==> src/rtl/cpu_multicycle_if.sv <==
// Instruction-memory fetch port: core drives addr/req,
// memory answers with ready/data (wait states allowed).
interface cpu_multicycle_if #(
  parameter int PC_W = 8,
  parameter int IW   = 24
);
  logic [PC_W-1:0] imem_addr;
  logic            imem_req;
  logic            imem_ready;
  logic [IW-1:0]   imem_data;

  modport master (
    output imem_addr, imem_req,
    input  imem_ready, imem_data
  );

  modport slave (
    input  imem_addr, imem_req,
    output imem_ready, imem_data
  );
endinterface

==> src/rtl/cpu_multicycle.sv <==
// Multicycle CPU: FETCH/DECODE/EXECUTE/WRITEBACK + HALTED.
// Ports: CLK, reset (async low), imem (fetch port, master),
//   ALUResult (last EXECUTE result), cpu_out (R[OUT_REG]),
//   halted (HALT retired), retire (1-cycle pulse per instr).
module cpu_multicycle #(
  parameter int DATA_W  = 8,
  parameter int REG_AW  = 4,
  parameter int PC_W    = 8,
  parameter int OUT_REG = 1,
  parameter int R0_ZERO = 0
) (
  input  logic              CLK,
  input  logic              reset,
  cpu_multicycle_if.master  imem,
  output logic [DATA_W-1:0] ALUResult,
  output logic [DATA_W-1:0] cpu_out,
  output logic              halted,
  output logic              retire
);

  localparam int NREGS = 2**REG_AW;
  localparam int IW    = 4 + 3*REG_AW + DATA_W;
  localparam logic [REG_AW-1:0] OUT_IDX = REG_AW'(OUT_REG);

  localparam logic [3:0] OP_ADD  = 4'h0;
  localparam logic [3:0] OP_SUB  = 4'h1;
  localparam logic [3:0] OP_AND  = 4'h2;
  localparam logic [3:0] OP_OR   = 4'h3;
  localparam logic [3:0] OP_ADDI = 4'h4;
  localparam logic [3:0] OP_SUBI = 4'h5;
  localparam logic [3:0] OP_BEQ  = 4'h8;
  localparam logic [3:0] OP_BNE  = 4'h9;
  localparam logic [3:0] OP_HALT = 4'hF;

  typedef enum logic [2:0] {
    FETCH,
    DECODE,
    EXECUTE,
    WRITEBACK,
    HALTED
  } state_t;

  state_t            state;
  logic [PC_W-1:0]   pc;
  logic [IW-1:0]     ir;
  logic [DATA_W-1:0] a_q;
  logic [DATA_W-1:0] b_q;
  logic              z_q;
  logic [DATA_W-1:0] rf [NREGS];

  logic [3:0]        f_op;
  logic [REG_AW-1:0] f_rd;
  logic [REG_AW-1:0] f_ra;
  logic [REG_AW-1:0] f_rb;
  logic [DATA_W-1:0] f_imm;

  assign f_op  = ir[IW-1 -: 4];
  assign f_rd  = ir[IW-5 -: REG_AW];
  assign f_ra  = ir[IW-5-REG_AW -: REG_AW];
  assign f_rb  = ir[IW-5-2*REG_AW -: REG_AW];
  assign f_imm = ir[DATA_W-1:0];

  logic [DATA_W-1:0] ra_val;
  logic [DATA_W-1:0] rb_val;

  assign ra_val = (R0_ZERO != 0 && f_ra == '0) ? '0 : rf[f_ra];
  assign rb_val = (R0_ZERO != 0 && f_rb == '0) ? '0 : rf[f_rb];

  assign cpu_out = (R0_ZERO != 0 && OUT_IDX == '0)
                 ? '0 : rf[OUT_IDX];

  assign imem.imem_req  = (state == FETCH) && reset;
  assign imem.imem_addr = pc;

  logic [DATA_W-1:0] alu_y;

  always_comb begin
    alu_y = '0;
    case (f_op)
      OP_ADD:  alu_y = a_q + b_q;
      OP_SUB:  alu_y = a_q - b_q;
      OP_AND:  alu_y = a_q & b_q;
      OP_OR:   alu_y = a_q | b_q;
      OP_ADDI: alu_y = a_q + f_imm;
      OP_SUBI: alu_y = a_q - f_imm;
      OP_BEQ:  alu_y = a_q - b_q;
      OP_BNE:  alu_y = a_q - b_q;
      default: alu_y = '0;
    endcase
  end

  logic wr_en;
  logic taken;

  // R0 writes are silently dropped when R0 is hard-wired.
  assign wr_en = (f_op <= OP_SUBI)
              && !(R0_ZERO != 0 && f_rd == '0);
  assign taken = (f_op == OP_BEQ && z_q)
              || (f_op == OP_BNE && !z_q);

  always_ff @(posedge CLK or negedge reset) begin
    if (!reset) begin
      state     <= FETCH;
      pc        <= '0;
      ir        <= '0;
      a_q       <= '0;
      b_q       <= '0;
      z_q       <= 1'b0;
      ALUResult <= '0;
      halted    <= 1'b0;
      retire    <= 1'b0;
      for (int i = 0; i < NREGS; i++)
        rf[i] <= '0;
    end else begin
      retire <= 1'b0;
      case (state)
        FETCH: begin
          if (imem.imem_ready) begin
            ir    <= imem.imem_data;
            state <= DECODE;
          end
        end
        DECODE: begin
          a_q   <= ra_val;
          b_q   <= rb_val;
          state <= EXECUTE;
        end
        EXECUTE: begin
          ALUResult <= alu_y;
          z_q       <= (alu_y == '0);
          retire    <= 1'b1;
          state     <= WRITEBACK;
        end
        WRITEBACK: begin
          if (wr_en)
            rf[f_rd] <= ALUResult;
          pc <= taken ? PC_W'(f_imm) : pc + PC_W'(1);
          if (f_op == OP_HALT) begin
            halted <= 1'b1;
            state  <= HALTED;
          end else begin
            state  <= FETCH;
          end
        end
        HALTED: state <= HALTED;
        default: state <= FETCH;
      endcase
    end
  end

endmodule

==> src/flat_wrapper.sv <==
// flat-port wrapper written by rule: the top's interface ports become plain ports
module cpu_multicycle_flat 
#(
  parameter int DATA_W  = 8,
  parameter int REG_AW  = 4,
  parameter int PC_W    = 8,
  parameter int OUT_REG = 1,
  parameter int R0_ZERO = 0
)
  (CLK, reset, ALUResult, cpu_out, halted, retire, imem_imem_addr, imem_imem_req, imem_imem_ready, imem_imem_data);
  cpu_multicycle_if #(.PC_W(PC_W), .IW((24))) imem_i ();
  input  logic CLK;
  input  logic reset;
  output logic [DATA_W-1:0] ALUResult;
  output logic [DATA_W-1:0] cpu_out;
  output logic halted;
  output logic retire;
  output wire logic [$bits(imem_i.imem_addr)-1:0] imem_imem_addr;
  output wire logic [$bits(imem_i.imem_req)-1:0] imem_imem_req;
  input wire logic [$bits(imem_i.imem_ready)-1:0] imem_imem_ready;
  input wire logic [$bits(imem_i.imem_data)-1:0] imem_imem_data;
  assign imem_imem_addr = imem_i.imem_addr;
  assign imem_imem_req = imem_i.imem_req;
  assign imem_i.imem_ready = imem_imem_ready;
  assign imem_i.imem_data = imem_imem_data;
  cpu_multicycle #(.DATA_W(DATA_W), .REG_AW(REG_AW), .PC_W(PC_W), .OUT_REG(OUT_REG), .R0_ZERO(R0_ZERO)) u_core (.CLK(CLK), .reset(reset), .imem(imem_i), .ALUResult(ALUResult), .cpu_out(cpu_out), .halted(halted), .retire(retire));
endmodule
==> config.mk <==
export PLATFORM = asap7
export DESIGN_NAME = cpu_multicycle_flat
export DESIGN_NICKNAME = d
export VERILOG_FILES = /design/src/rtl/cpu_multicycle_if.sv /design/src/rtl/cpu_multicycle.sv /design/src/flat_wrapper.sv
export SDC_FILE = /design/constraint.sdc
export NUM_CORES = 1
export LEC_CHECK = 0
export ABC_AREA = 1
export BUFFER_PORTS_ARGS = -buffer_cell BUFx2_ASAP7_75t_R
export CORE_ASPECT_RATIO = 0.6
export CORE_UTILIZATION = 40
export CORNER = BC
export DETAILED_ROUTE_END_ITERATION = 10
export PLACE_DENSITY = 0.64
export SYNTH_ARGS = -nofsm -noshare
export SYNTH_HDL_FRONTEND = slang
export SYNTH_SLANG_ARGS = --single-unit
==> constraint.sdc <==
# times in ps, capacitances in fF
create_clock -name CLK -period 350 [get_ports CLK]
set_input_delay 35 -clock CLK [delete_from_list [all_inputs] [get_ports CLK]]
set_output_delay 35 -clock CLK [all_outputs]
set_load 0.5 [all_outputs]
==> results of run 1 <==
-- kinds of logic (layout without fill, tap and decap cells) --
group	Yosys count	count (layout)
compound gates	604	604
flops	190	190
simple gates	350	350
fa+ha+maj	2	2
other cells	1	190
buf+inv	252	315
xor+xnor	7	7
-- cell usage after synthesis (3+ instances only) --
cell,number,share of area (%)
NAND3x1_ASAP7_75t_R,8,0.71
AO32x1_ASAP7_75t_R,8,0.52
INVx2_ASAP7_75t_R,8,0.26
AOI21x1_ASAP7_75t_R,36,2.3
NAND2x2_ASAP7_75t_R,4,0.32
NOR2x1_ASAP7_75t_R,95,4.6
INVx3_ASAP7_75t_R,3,0.12
AND3x1_ASAP7_75t_R,27,1.3
XOR2x2_ASAP7_75t_R,6,0.53
OA21x2_ASAP7_75t_R,160,9.1
NOR2x2_ASAP7_75t_R,3,0.24
NOR3x1_ASAP7_75t_R,7,0.62
OR2x2_ASAP7_75t_R,3,0.15
NAND2x1_ASAP7_75t_R,179,8.7
AOI211x1_ASAP7_75t_R,3,0.29
AOI22x1_ASAP7_75t_R,16,1.3
BUFx2_ASAP7_75t_R,99,4.0
INVx1_ASAP7_75t_R,137,3.3
AND2x2_ASAP7_75t_R,17,0.83
OA211x2_ASAP7_75t_R,14,0.91
DFFASRHQNx1_ASAP7_75t_R,190,40
AO21x1_ASAP7_75t_R,321,16
OAI21x1_ASAP7_75t_R,42,2.7
-- area by class of cell --
cell class	count	area share, %
clock buffers	20	2.93
flip-flops and latches	190	35.5
tie cells	190	4.09
multi-input cells	963	46.1
inverters	149	3.34
repair buffers	136	5.24
clock inverters	10	0.668
well taps	151	2.17
-- what timing repair did --
item | CTS | global route
setup endpoints to repair | 0 | 1
gates resized for setup | 0 | 1
hold buffers | 50 | 1
endpoints found under the hold margin | 70 | 1
-- worst max path at each step --
stage,from,endpoint,slack [ps],cells after the start
6_report,u_core.ir[22],u_core.z_q,13,15
5_1_grt,u_core.ir[22],u_core.z_q,2,15
4_1_cts,u_core.ir[22],u_core.z_q,13,15
3_5_place_dp,u_core.ir[22],u_core.z_q,21,15
3_3_place_gp,u_core.ir[22],u_core.z_q,26,15
2_1_floorplan,u_core.ir[20],u_core.z_q,32,14
-- report_power, final --
part           leakage (nW)  switching [mW]  internal, mW
Combinational          73.1            1.67          1.35
Clock                  6.69           0.366         0.507
Sequential             20.4           0.317          1.02
Total                   100            2.36          2.88
-- worst max-delay path: stages (launching register included) --
cell	delay, ps
DFFASRHQNx1_ASAP7_75t_R	66
INVx3_ASAP7_75t_R	19
NAND2x2_ASAP7_75t_R	15
NOR2x2_ASAP7_75t_R	10
AND2x2_ASAP7_75t_R	16
NOR3x1_ASAP7_75t_R	17
FAx1_ASAP7_75t_R	58
AND2x2_ASAP7_75t_R	18
OR4x1_ASAP7_75t_R	31
NOR3x1_ASAP7_75t_R	11
NAND2x1_ASAP7_75t_R	8
NOR2x1_ASAP7_75t_R	9
NAND2x1_ASAP7_75t_R	9
NOR2x1_ASAP7_75t_R	10
NAND2x1_ASAP7_75t_R	8
OAI21x1_ASAP7_75t_R	9
-- registers in the layout, summed over array words and instances (netlist names) --
| name | flops |
|---|---|
| u_core.b_q | 8 |
| u_core.rf | 120 |
| u_core.z_q | 1 |
| u_core.a_q | 8 |
| u_core.ir | 24 |
| u_core.imem.imem_addr | 8 |
| u_core.state | 3 |
| u_core.ALUResult | 8 |
| u_core.retire | 1 |
| u_core.halted | 1 |
| u_core.cpu_out | 8 |
-- routing by layer --
metal | global-route usage, % | vias to the layer above | share of wire (%) | wire length [µm]
M1 | - | 4973 | - | -
M2 | 29.5 | 7880 | 43 | 2000
M3 | 17.4 | 1078 | 42 | 1960
M4 | 2.71 | 85 | 13 | 600
M5 | 1.49 | 0 | 1.6 | 74
M6 | 0 | 0 | 0 | 0
M7 | 0 | - | 0 | 0
==> out/qor.csv, run 1 <==
metric;value;unit
status;finished, final reports clean;
cell count after synthesis;1406;
worst setup path category;reg -> reg;
DRC;0;
primary flip-flop cell chosen by synthesis mapping;DFFASRHQNx1_ASAP7_75t_R;
final critical delay including setup and external delays;337;ps
global-route wire length before repair;6960;µm
share of synthesized cell area in and, or, nand and nor gates;18.1;%
RSZ-0062 raised after global routing;no;
fraction of layout cells with a size suffix above 1;23.6;%
share of the synthesized area in compound gates (AO/OA/AOI/OAI);33.0;%
final cycle utilization of the critical path;96.2;%
GP Congestion;0.607;
initial core utilization;40.7;%
largest net degree at the start of global routing;65;
Seq/Total Area, Yosys;40.0;%
Antenna Violating Nets Remaining;0;
count of non-filler cells in the finished layout;1809;
core occupancy in the finished layout;45.9;%
number of buffers added on ports;53;
sum of overflow across all layers after global routing;0;
CORE AREA;443;µm²
worst endpoint required time;394;ps
hold crit path type;in -> async;
clock network latency to the later pin of the worst-skew pair;65;ps
cell area after layout;203;µm²
P_leak;100;nW
Worst Skew;9.67;ps
crit path setup slack, layout;13.3;ps
cell area after technology mapping;180;µm²
Placement Setup Slack;20.9;ps
DRT Wirelength;4640;µm
boundary pin count;54;
DRT Pass-1 Iters;4;
kind of start point of the critical path;flop;
number of slew-limit violations in the final report;0;
path depth of the worst reg2reg path;15;
number of buffers on the longest clock path;2;
via count of the routed design;14000;
share of synthesized cell area in full adder, half adder and majority cells;0.186;%
xor and xnor area share after synthesis;0.631;%
source of the worst register-to-register timing path;u_core.ir[22];
most frequent standard cell in the layout excluding fill and tap cells;AO21x1_ASAP7_75t_R;
number of unique standard cell types used by synthesis;38;
count of maximum capacitance violations;0;
final total power;5.24;mW
number of clock sinks;190;
average instance area after synthesis;0.128;µm²
detailed router's first-iteration violation count;363;
async set-or-reset flop fraction in the synthesized netlist;100;%
number of setup buffers added after CTS;0;
dominant combinational cell family by area after synthesis;compound AO/OA/AOI/OAI gates;
vias in the first global route;12000;
FF/Latch Area;72.0;µm²
Final TNS setup;0;ps
synthesis-stage register bit count;190;
aggregate global-route resource usage;10.3;%
multi-input gate area in the final layout;93.6;µm²
FMAX;2.97;GHz
Pwr Density;25800;nW/µm²
Worst Hold Margin;5.77;ps
terminus of the critical flop-to-flop path;u_core.z_q;
ANT cells;0;
endpoint class of the critical path;flop;
setup slack on the worst flop-to-flop path;13;ps
clock tree from TritonCTS;done;
cts bufs inserted;17;
die area;542;µm²
drt via density;7.75;
Fill cells;2288;
nets;1675;
slew at the pin closest to its max-slew limit;170;ps
most frequent cells in the layout;321 x AO21x1_ASAP7_75t_R, 190 x DFFASRHQNx1_ASAP7_75t_R, 190 x TIEHIx1_ASAP7_75t_R;
Worst-path clk slew;13;ps
normalized max-slew margin;47.0;%
number of cells in the design after placement;1728;
Horiz. Die Dim;29.4;µm
maximum resistive drop on vdd;7.83;mV
FP Rows;60;
Critical Path AT;381;ps
sum of net half-perimeters after detailed placement;3210;µm
area grow syn2layout;12.8;%
vertical extent of the die;18.4;µm
placed instance area;192;µm²
Yosys warning total;1;
count of final setup violators;0;
Final Hold Viols;0;
Crit Path Max Fanout;6;
root buffer cell;BUFx8_ASAP7_75t_R;
count of H-tree levels built during CTS;4;
Avg WL per Cell;2.56;µm
(Power assumes the default switching activity.)
==> inputs of run 2 (changes only) <==
- ABC_AREA: 1 -> not set
- MAX_ROUTING_LAYER: not set -> M5
==> out/qor.csv, run 2 <==
metric;value;unit;change
most frequent standard cell in the layout excluding fill and tap cells;NAND2x1_ASAP7_75t_R;;
final total power;6.37;mW;+22%
cell count after synthesis;1368;;-2.7%
kind of start point of the critical path;flop;;
initial core utilization;40.6;%;-0.13 points
slew at the pin closest to its max-slew limit;172;ps;+2.19 ps
vertical extent of the die;18.4;µm;-0.23%
status;finished, final reports clean;;
largest net degree at the start of global routing;91;;+40%
number of cells in the design after placement;1693;;-2.0%
synthesis-stage register bit count;190;;unchanged
drt via density;7.87;;+1.5%
Pwr Density;31300;nW/µm²;+21%
GP Congestion;0.656;;+8.1%
aggregate global-route resource usage;12.9;%;+2.6 points
P_leak;106;nW;+6.0%
most used standard cell by instance count after synthesis;NAND2x1_ASAP7_75t_R;;
DRT Wirelength;4510;µm;-2.8%
fraction of layout cells with a size suffix above 1;33.6;%;+10 points
boundary pin count;54;;unchanged
registers with the most flip-flops;u_core.rf x120, u_core.ir x24;;
Synth top area share;40.2;%;+0.21 points
number of slew-limit violations in the final report;0;;unchanged
hold path endpoint;u_core.ir[22];;
core occupancy in the finished layout;46.0;%;+0.12 points
global-route wire length before repair;6770;µm;-2.7%
FMAX;2.92;GHz;-1.7%
detailed router's first-iteration violation count;411;;+13%
ANT cells;0;;unchanged
number of buffers added on ports;53;;unchanged
number of buffers on the longest clock path;2;;unchanged
Final Hold Viols;0;;unchanged
vias in the first global route;11900;;-0.55%
clock network latency to the later pin of the worst-skew pair;63;ps;-2 ps
DRC;0;;unchanged
worst hold path stage count;3;;
Cell Chain, Critical Path;NAND2x2, BUFx3, NOR2x1, OA21x2, FAx1, INVx1, AO21x1, AOI211x1, OR4x1, XNOR2x1, OA222x2, AND5x1, OA211x2, AO32x1;;
final cycle utilization of the critical path;97.9;%;+1.7 points
cell area after technology mapping;179;µm²;-0.53%
most frequent cells in the layout;216 x NAND2x1_ASAP7_75t_R, 190 x DFFASRHQNx1_ASAP7_75t_R, 190 x TIEHIx1_ASAP7_75t_R;;
clock tree from TritonCTS;done;;
count of H-tree levels built during CTS;4;;unchanged
cell at the slowest stage of the critical path;DFFASRHQNx1_ASAP7_75t_R;;
average instance area after synthesis;0.131;µm²;+2.2%
sum of overflow across all layers after global routing;0;;unchanged
Placement Setup Slack;8.35;ps;-12.5 ps
number of clock sinks;190;;unchanged
crit path setup slack, layout;7.40;ps;-5.91 ps
final critical delay including setup and external delays;343;ps;+5.91 ps
cell area after layout;203;µm²;about the same
cell types with the largest area share after synthesis;DFFASRHQNx1_ASAP7_75t_R 40%, NAND2x1_ASAP7_75t_R 11%, OA21x2_ASAP7_75t_R 9.3%;;
async set-or-reset flop fraction in the synthesized netlist;100;%;unchanged
Fill cells;2271;;-0.74%
count of non-filler cells in the finished layout;1781;;-1.5%
Worst Hold Margin;3.26;ps;-2.51 ps
source of the worst register-to-register timing path;u_core.ir[21];;
nets;1645;;-1.8%
Worst-path clk slew;12;ps;about the same
Crit Path Max Fanout;6;;unchanged
buffers and inverters on the worst path;2;;+1
Horiz. Die Dim;29.3;µm;-0.24%
hold crit path type;in -> reg;;
primary flip-flop cell chosen by synthesis mapping;DFFASRHQNx1_ASAP7_75t_R;;
FF/Latch Area;72.0;µm²;unchanged
RSZ-0062 raised after global routing;no;;
DRT Pass-1 Iters;4;;unchanged
path depth of the worst reg2reg path;14;;-1
setup slack on the worst flop-to-flop path;7;ps;-6 ps
multi-input gate area in the final layout;92.1;µm²;-1.7%
endpoint class of the critical path;flop;;
area grow syn2layout;13.5;%;
sum of net half-perimeters after detailed placement;3150;µm;-1.9%
count of maximum capacitance violations;0;;unchanged
Seq/Total Area, Yosys;40.2;%;+0.21 points
number of unique standard cell types used by synthesis;42;;+11%
Avg WL per Cell;2.53;µm;-1.3%
FP Rows;60;;unchanged
Antenna Violating Nets Remaining;0;;unchanged
cts bufs inserted;17;;unchanged
worst endpoint required time;394;ps;about the same
count of final setup violators;0;;unchanged
die area;539;µm²;-0.48%
kind of cell adding the most delay to the critical path;compound AO/OA/AOI/OAI gates;;
root buffer cell;BUFx8_ASAP7_75t_R;;
CORE AREA;442;µm²;-0.20%
Final TNS setup;0;ps;unchanged
max FFs per register;120;;unchanged
HP Start;imem_imem_data[22];;
via count of the routed design;14000;;-0.050%
Yosys warning total;1;;unchanged
Commonest cells post-synth;216 x NAND2x1_ASAP7_75t_R, 190 x DFFASRHQNx1_ASAP7_75t_R, 164 x OA21x2_ASAP7_75t_R;;
placed instance area;191;µm²;-0.39%
maximum resistive drop on vdd;8.04;mV;+2.6%
Worst Skew;6.95;ps;-2.72 ps
largest stage delay on the critical path;60;ps;-6 ps
worst setup path category;reg -> reg;;
terminus of the critical flop-to-flop path;u_core.z_q;;
normalized max-slew margin;46.3;%;-0.69 points
Critical Path AT;387;ps;+5 ps
most area-hungry cell type in the Yosys netlist;DFFASRHQNx1_ASAP7_75t_R;;
register ranked first by flip-flop count;u_core.rf;;
==> run 2: how the worst max path moves through the flow <==
stage	start	endpoint	slack (ps)	cells after the start
2_1_floorplan	u_core.ir[22]	u_core.z_q	10	14
3_3_place_gp	u_core.ir[23]	u_core.z_q	11	11
3_5_place_dp	u_core.ir[22]	u_core.z_q	8	12
4_1_cts	u_core.ir[23]	u_core.z_q	1	11
5_1_grt	u_core.ir[23]	u_core.z_q	0.4	14
6_report	u_core.ir[21]	u_core.z_q	7	14
==> run 2: kinds of logic (layout without fill, tap and decap cells) <==
kind of cell	count (synthesis)	after routing	synth area share (%)
compound gates	482	482	28.7
simple gates	403	403	19.9
buf+inv	261	334	8.37
flops	190	190	40.2
xor+xnor	26	26	2.34
fa+ha+maj	5	5	0.407
other cells	1	190	0.0244
==> run 2: tightest hold or removal path: stages <==
cell	delay, ps
BUFx2_ASAP7_75t_R	10
BUFx2_ASAP7_75t_R	12
AO21x1_ASAP7_75t_R	17
==> run 2: layout make-up <==
| type | count | area share (%) |
|---|---|---|
| timing repair buffer | 151 | 5.91 |
| sequential | 190 | 35.4 |
| clock inverter | 12 | 1.02 |
| tap | 151 | 2.17 |
| clock buffer | 20 | 2.82 |
| inverter | 151 | 3.26 |
| tie | 190 | 4.09 |
| multi-input combinational | 916 | 45.3 |
==> run 2: what timing repair did <==
item / 4_1_cts / 5_1_grt
gates resized for setup: 0 / 1
endpoints found under the hold margin: 50 / 0
setup buffers: 0 / 5
setup endpoints to repair: 0 / 2
hold buffers: 51 / 0
==> run 2: power by group <==
group	internal [mW]	switching [mW]	leakage [nW]	total, mW
Sequential	1.28	0.412	21.1	1.69
Combinational	1.99	1.82	78.3	3.81
Clock	0.492	0.381	6.69	0.872
==> run 2: routing by layer <==
metal  part of all wire [%]  global-route usage (%)  wire length, µm  vias to the layer above
M4                       14                    2.88              639                       76
M1                        -                       -                -                     4980
M7                        0                       -                0                        -
M3                       42                    16.6             1900                     1143
M2                       42                    28.4             1910                     7810
M5                      1.3                    1.24               57                        0
M6                        0                       -                0                        0
==> inputs of run 3 (changes only) <==
- CORE_MARGIN: not set -> 1.2
==> out/qor.csv, run 3 (synthesis gave the netlist of run 2 again) <==
metric;value;unit;change
largest net degree at the start of global routing;128;;+41%
area grow syn2layout;14.5;%;
Antenna Violating Nets Remaining;0;;unchanged
hold crit path type;in -> reg;;
CORE AREA;442;µm²;unchanged
detailed router's first-iteration violation count;445;;+8.3%
part of the power in combinational logic;60.1;%;+0.3 points
violated checks;setup timing;;
drt via density;8.02;;+1.9%
Horiz. Die Dim;29.7;µm;+1.4%
root buffer cell;BUFx8_ASAP7_75t_R;;
sum of overflow across all layers after global routing;0;;unchanged
Pwr Density;31400;nW/µm²;+0.28%
number of buffers added on ports;53;;unchanged
Worst-path clk slew;15;ps;+3 ps
Sw Ratio;41.5;%;+0.50 points
register ranked first by flip-flop count;u_core.rf;;
final critical delay including setup and external delays;356;ps;+13.7 ps
slew at the pin closest to its max-slew limit;212;ps;+40.5 ps
aggregate global-route resource usage;12.9;%;about the same
FP Rows;60;;unchanged
number of slew-limit violations in the final report;0;;unchanged
P_leak;107;nW;+1.1%
nets;1656;;+0.67%
most frequent standard cell in the layout excluding fill and tap cells;NAND2x1_ASAP7_75t_R;;
cts bufs inserted;17;;unchanged
count of H-tree levels built during CTS;4;;unchanged
die area;559;µm²;+3.6%
share of power burned in registers;26.2;%;-0.3 points
initial core utilization;40.6;%;unchanged
global-route wire length before repair;6870;µm;+1.5%
vias in the first global route;11800;;-0.47%
final total power;6.44;mW;+1.2%
maximum resistive drop on vdd;8.99;mV;+12%
status;complete, but fails checks;;
Placement Setup Slack;-3.74;ps;-12.1 ps
DRC;0;;unchanged
Crit Path Max Fanout;5;;-1
worst endpoint required time;393;ps;about the same
registers with the most flip-flops;u_core.rf x120, u_core.ir x24;;
vertical extent of the die;18.8;µm;+2.2%
DRT Pass-1 Iters;4;;unchanged
boundary pin count;54;;unchanged
clock tree from TritonCTS;done;;
Avg WL per Cell;2.62;µm;+3.4%
max FFs per register;120;;unchanged
endpoint class of the critical path;flop;;
RSZ-0062 raised after global routing;yes;;
Fill cells;2268;;-0.13%
kind of start point of the critical path;flop;;
DRT Wirelength;4690;µm;+4.1%
most frequent cells in the layout;216 x NAND2x1_ASAP7_75t_R, 190 x DFFASRHQNx1_ASAP7_75t_R, 190 x TIEHIx1_ASAP7_75t_R;;
sum of net half-perimeters after detailed placement;3290;µm;+4.6%
number of clock sinks;190;;unchanged
crit path setup slack, layout;-6.31;ps;-13.7 ps
Final Hold Viols;0;;unchanged
count of maximum capacitance violations;0;;unchanged
worst setup path category;reg -> reg;;
normalized max-slew margin;33.7;%;-13 points
via count of the routed design;14400;;+2.5%
Worst Skew;14.7;ps;+7.77 ps
Critical Path AT;399;ps;+12 ps
number of buffers on the longest clock path;2;;unchanged
count of final setup violators;1;;+1
GP Congestion;0.645;;-1.7%
clock share of power;13.7;%;about the same
fraction of layout cells with a size suffix above 1;34.1;%;+0.44 points
clock network latency to the later pin of the worst-skew pair;69;ps;+7 ps
net switching power;2.67;mW;+2.4%
internal power component;3.77;mW;+0.31%
ANT cells;0;;unchanged
final cycle utilization of the critical path;102;%;+3.9 points
FMAX;2.81;GHz;-3.8%
[run 3: cell types whose count changed in the layout (fill, tap and decap cells not counted), sizes merged]
cell     delta
CKINVDC     +4
INV         -2
BUF         +9
[run 3: power groups by stage]
stage          clock network, mW  registers [mW]  logic (mW)
2_1_floorplan                  0            1.59        3.35
3_3_place_gp                   0            1.70        3.72
3_5_place_dp                   0            1.70        3.74
4_1_cts                    0.888            1.68        3.78
5_1_grt                    0.917            1.71        4.01
6_report                   0.883            1.69        3.87
[run 3: final cells by class]
cell class,instances,area (µm²),area share (%)
multi-input cells,916,92.1,44.9
flip-flops and latches,190,72.0,35.1
repair buffers,162,13.0,6.34
tie cells,190,8.31,4.05
inverters,151,6.63,3.23
clock buffers,18,5.38,2.62
well taps,151,4.40,2.15
clock inverters,14,3.22,1.57
[run 3: per-layer routing]
layer	track usage, %	up-vias	wire length [µm]
M3	16.6	1226	1920
M7	-	-	0
M4	3.64	86	701
M6	-	0	0
M1	-	5003	-
M5	1.36	0	78
M2	27.4	8049	1990
[run 3: path summary, 6_finish.rpt]
path,from,endpoint,slack (ps),cells after the start
max,u_core.ir[22],u_core.z_q,-6,13
max in group asynchronous,reset,u_core.ALUResult[0],254,3
max reg2reg,u_core.ir[22],u_core.z_q,-6,13
min in group asynchronous,reset,u_core.rf[1],16,3
min,imem_imem_data[9],u_core.ir[9],1,4
min reg2reg,u_core.halted,u_core.halted,39,1
[run 3: per-stage QoR]
stage                     TNS [ps]  util (%)  cells  instance area [µm²]  hold slack (ps)
after floorplan                  0         -   1557                  187             18.1
after global placement       -1.99      43.4   1696                  192             37.5
after detailed placement     -3.74      43.4   1696                  192             39.8
after CTS                        0      46.2   1783                  204            0.940
after global routing         -17.9      46.4   1792                  205            0.647
final                        -6.31      46.4   1792                  205             1.06
[run 3: critical path: stages, from the launching register on]
cell	delay, ps
DFFASRHQNx1_ASAP7_75t_R	55
BUFx3_ASAP7_75t_R	21
NAND2x1_ASAP7_75t_R	8
OA211x2_ASAP7_75t_R	21
AOI221x1_ASAP7_75t_R	18
FAx1_ASAP7_75t_R	35
BUFx3_ASAP7_75t_R	20
BUFx3_ASAP7_75t_R	12
XOR2x2_ASAP7_75t_R	23
XNOR2x2_ASAP7_75t_R	20
OA222x2_ASAP7_75t_R	26
AND5x1_ASAP7_75t_R	30
OA211x2_ASAP7_75t_R	20
AO32x1_ASAP7_75t_R	18
[run 3: what timing repair did]
| action | CTS | global route |
|---|---|---|
| pin swaps | 1 | 8 |
| gates resized for setup | 0 | 1 |
| setup buffers | 5 | 6 |
| hold buffers | 50 | 3 |
| setup endpoints to repair | 2 | 2 |
| endpoints found under the hold margin | 41 | 3 |
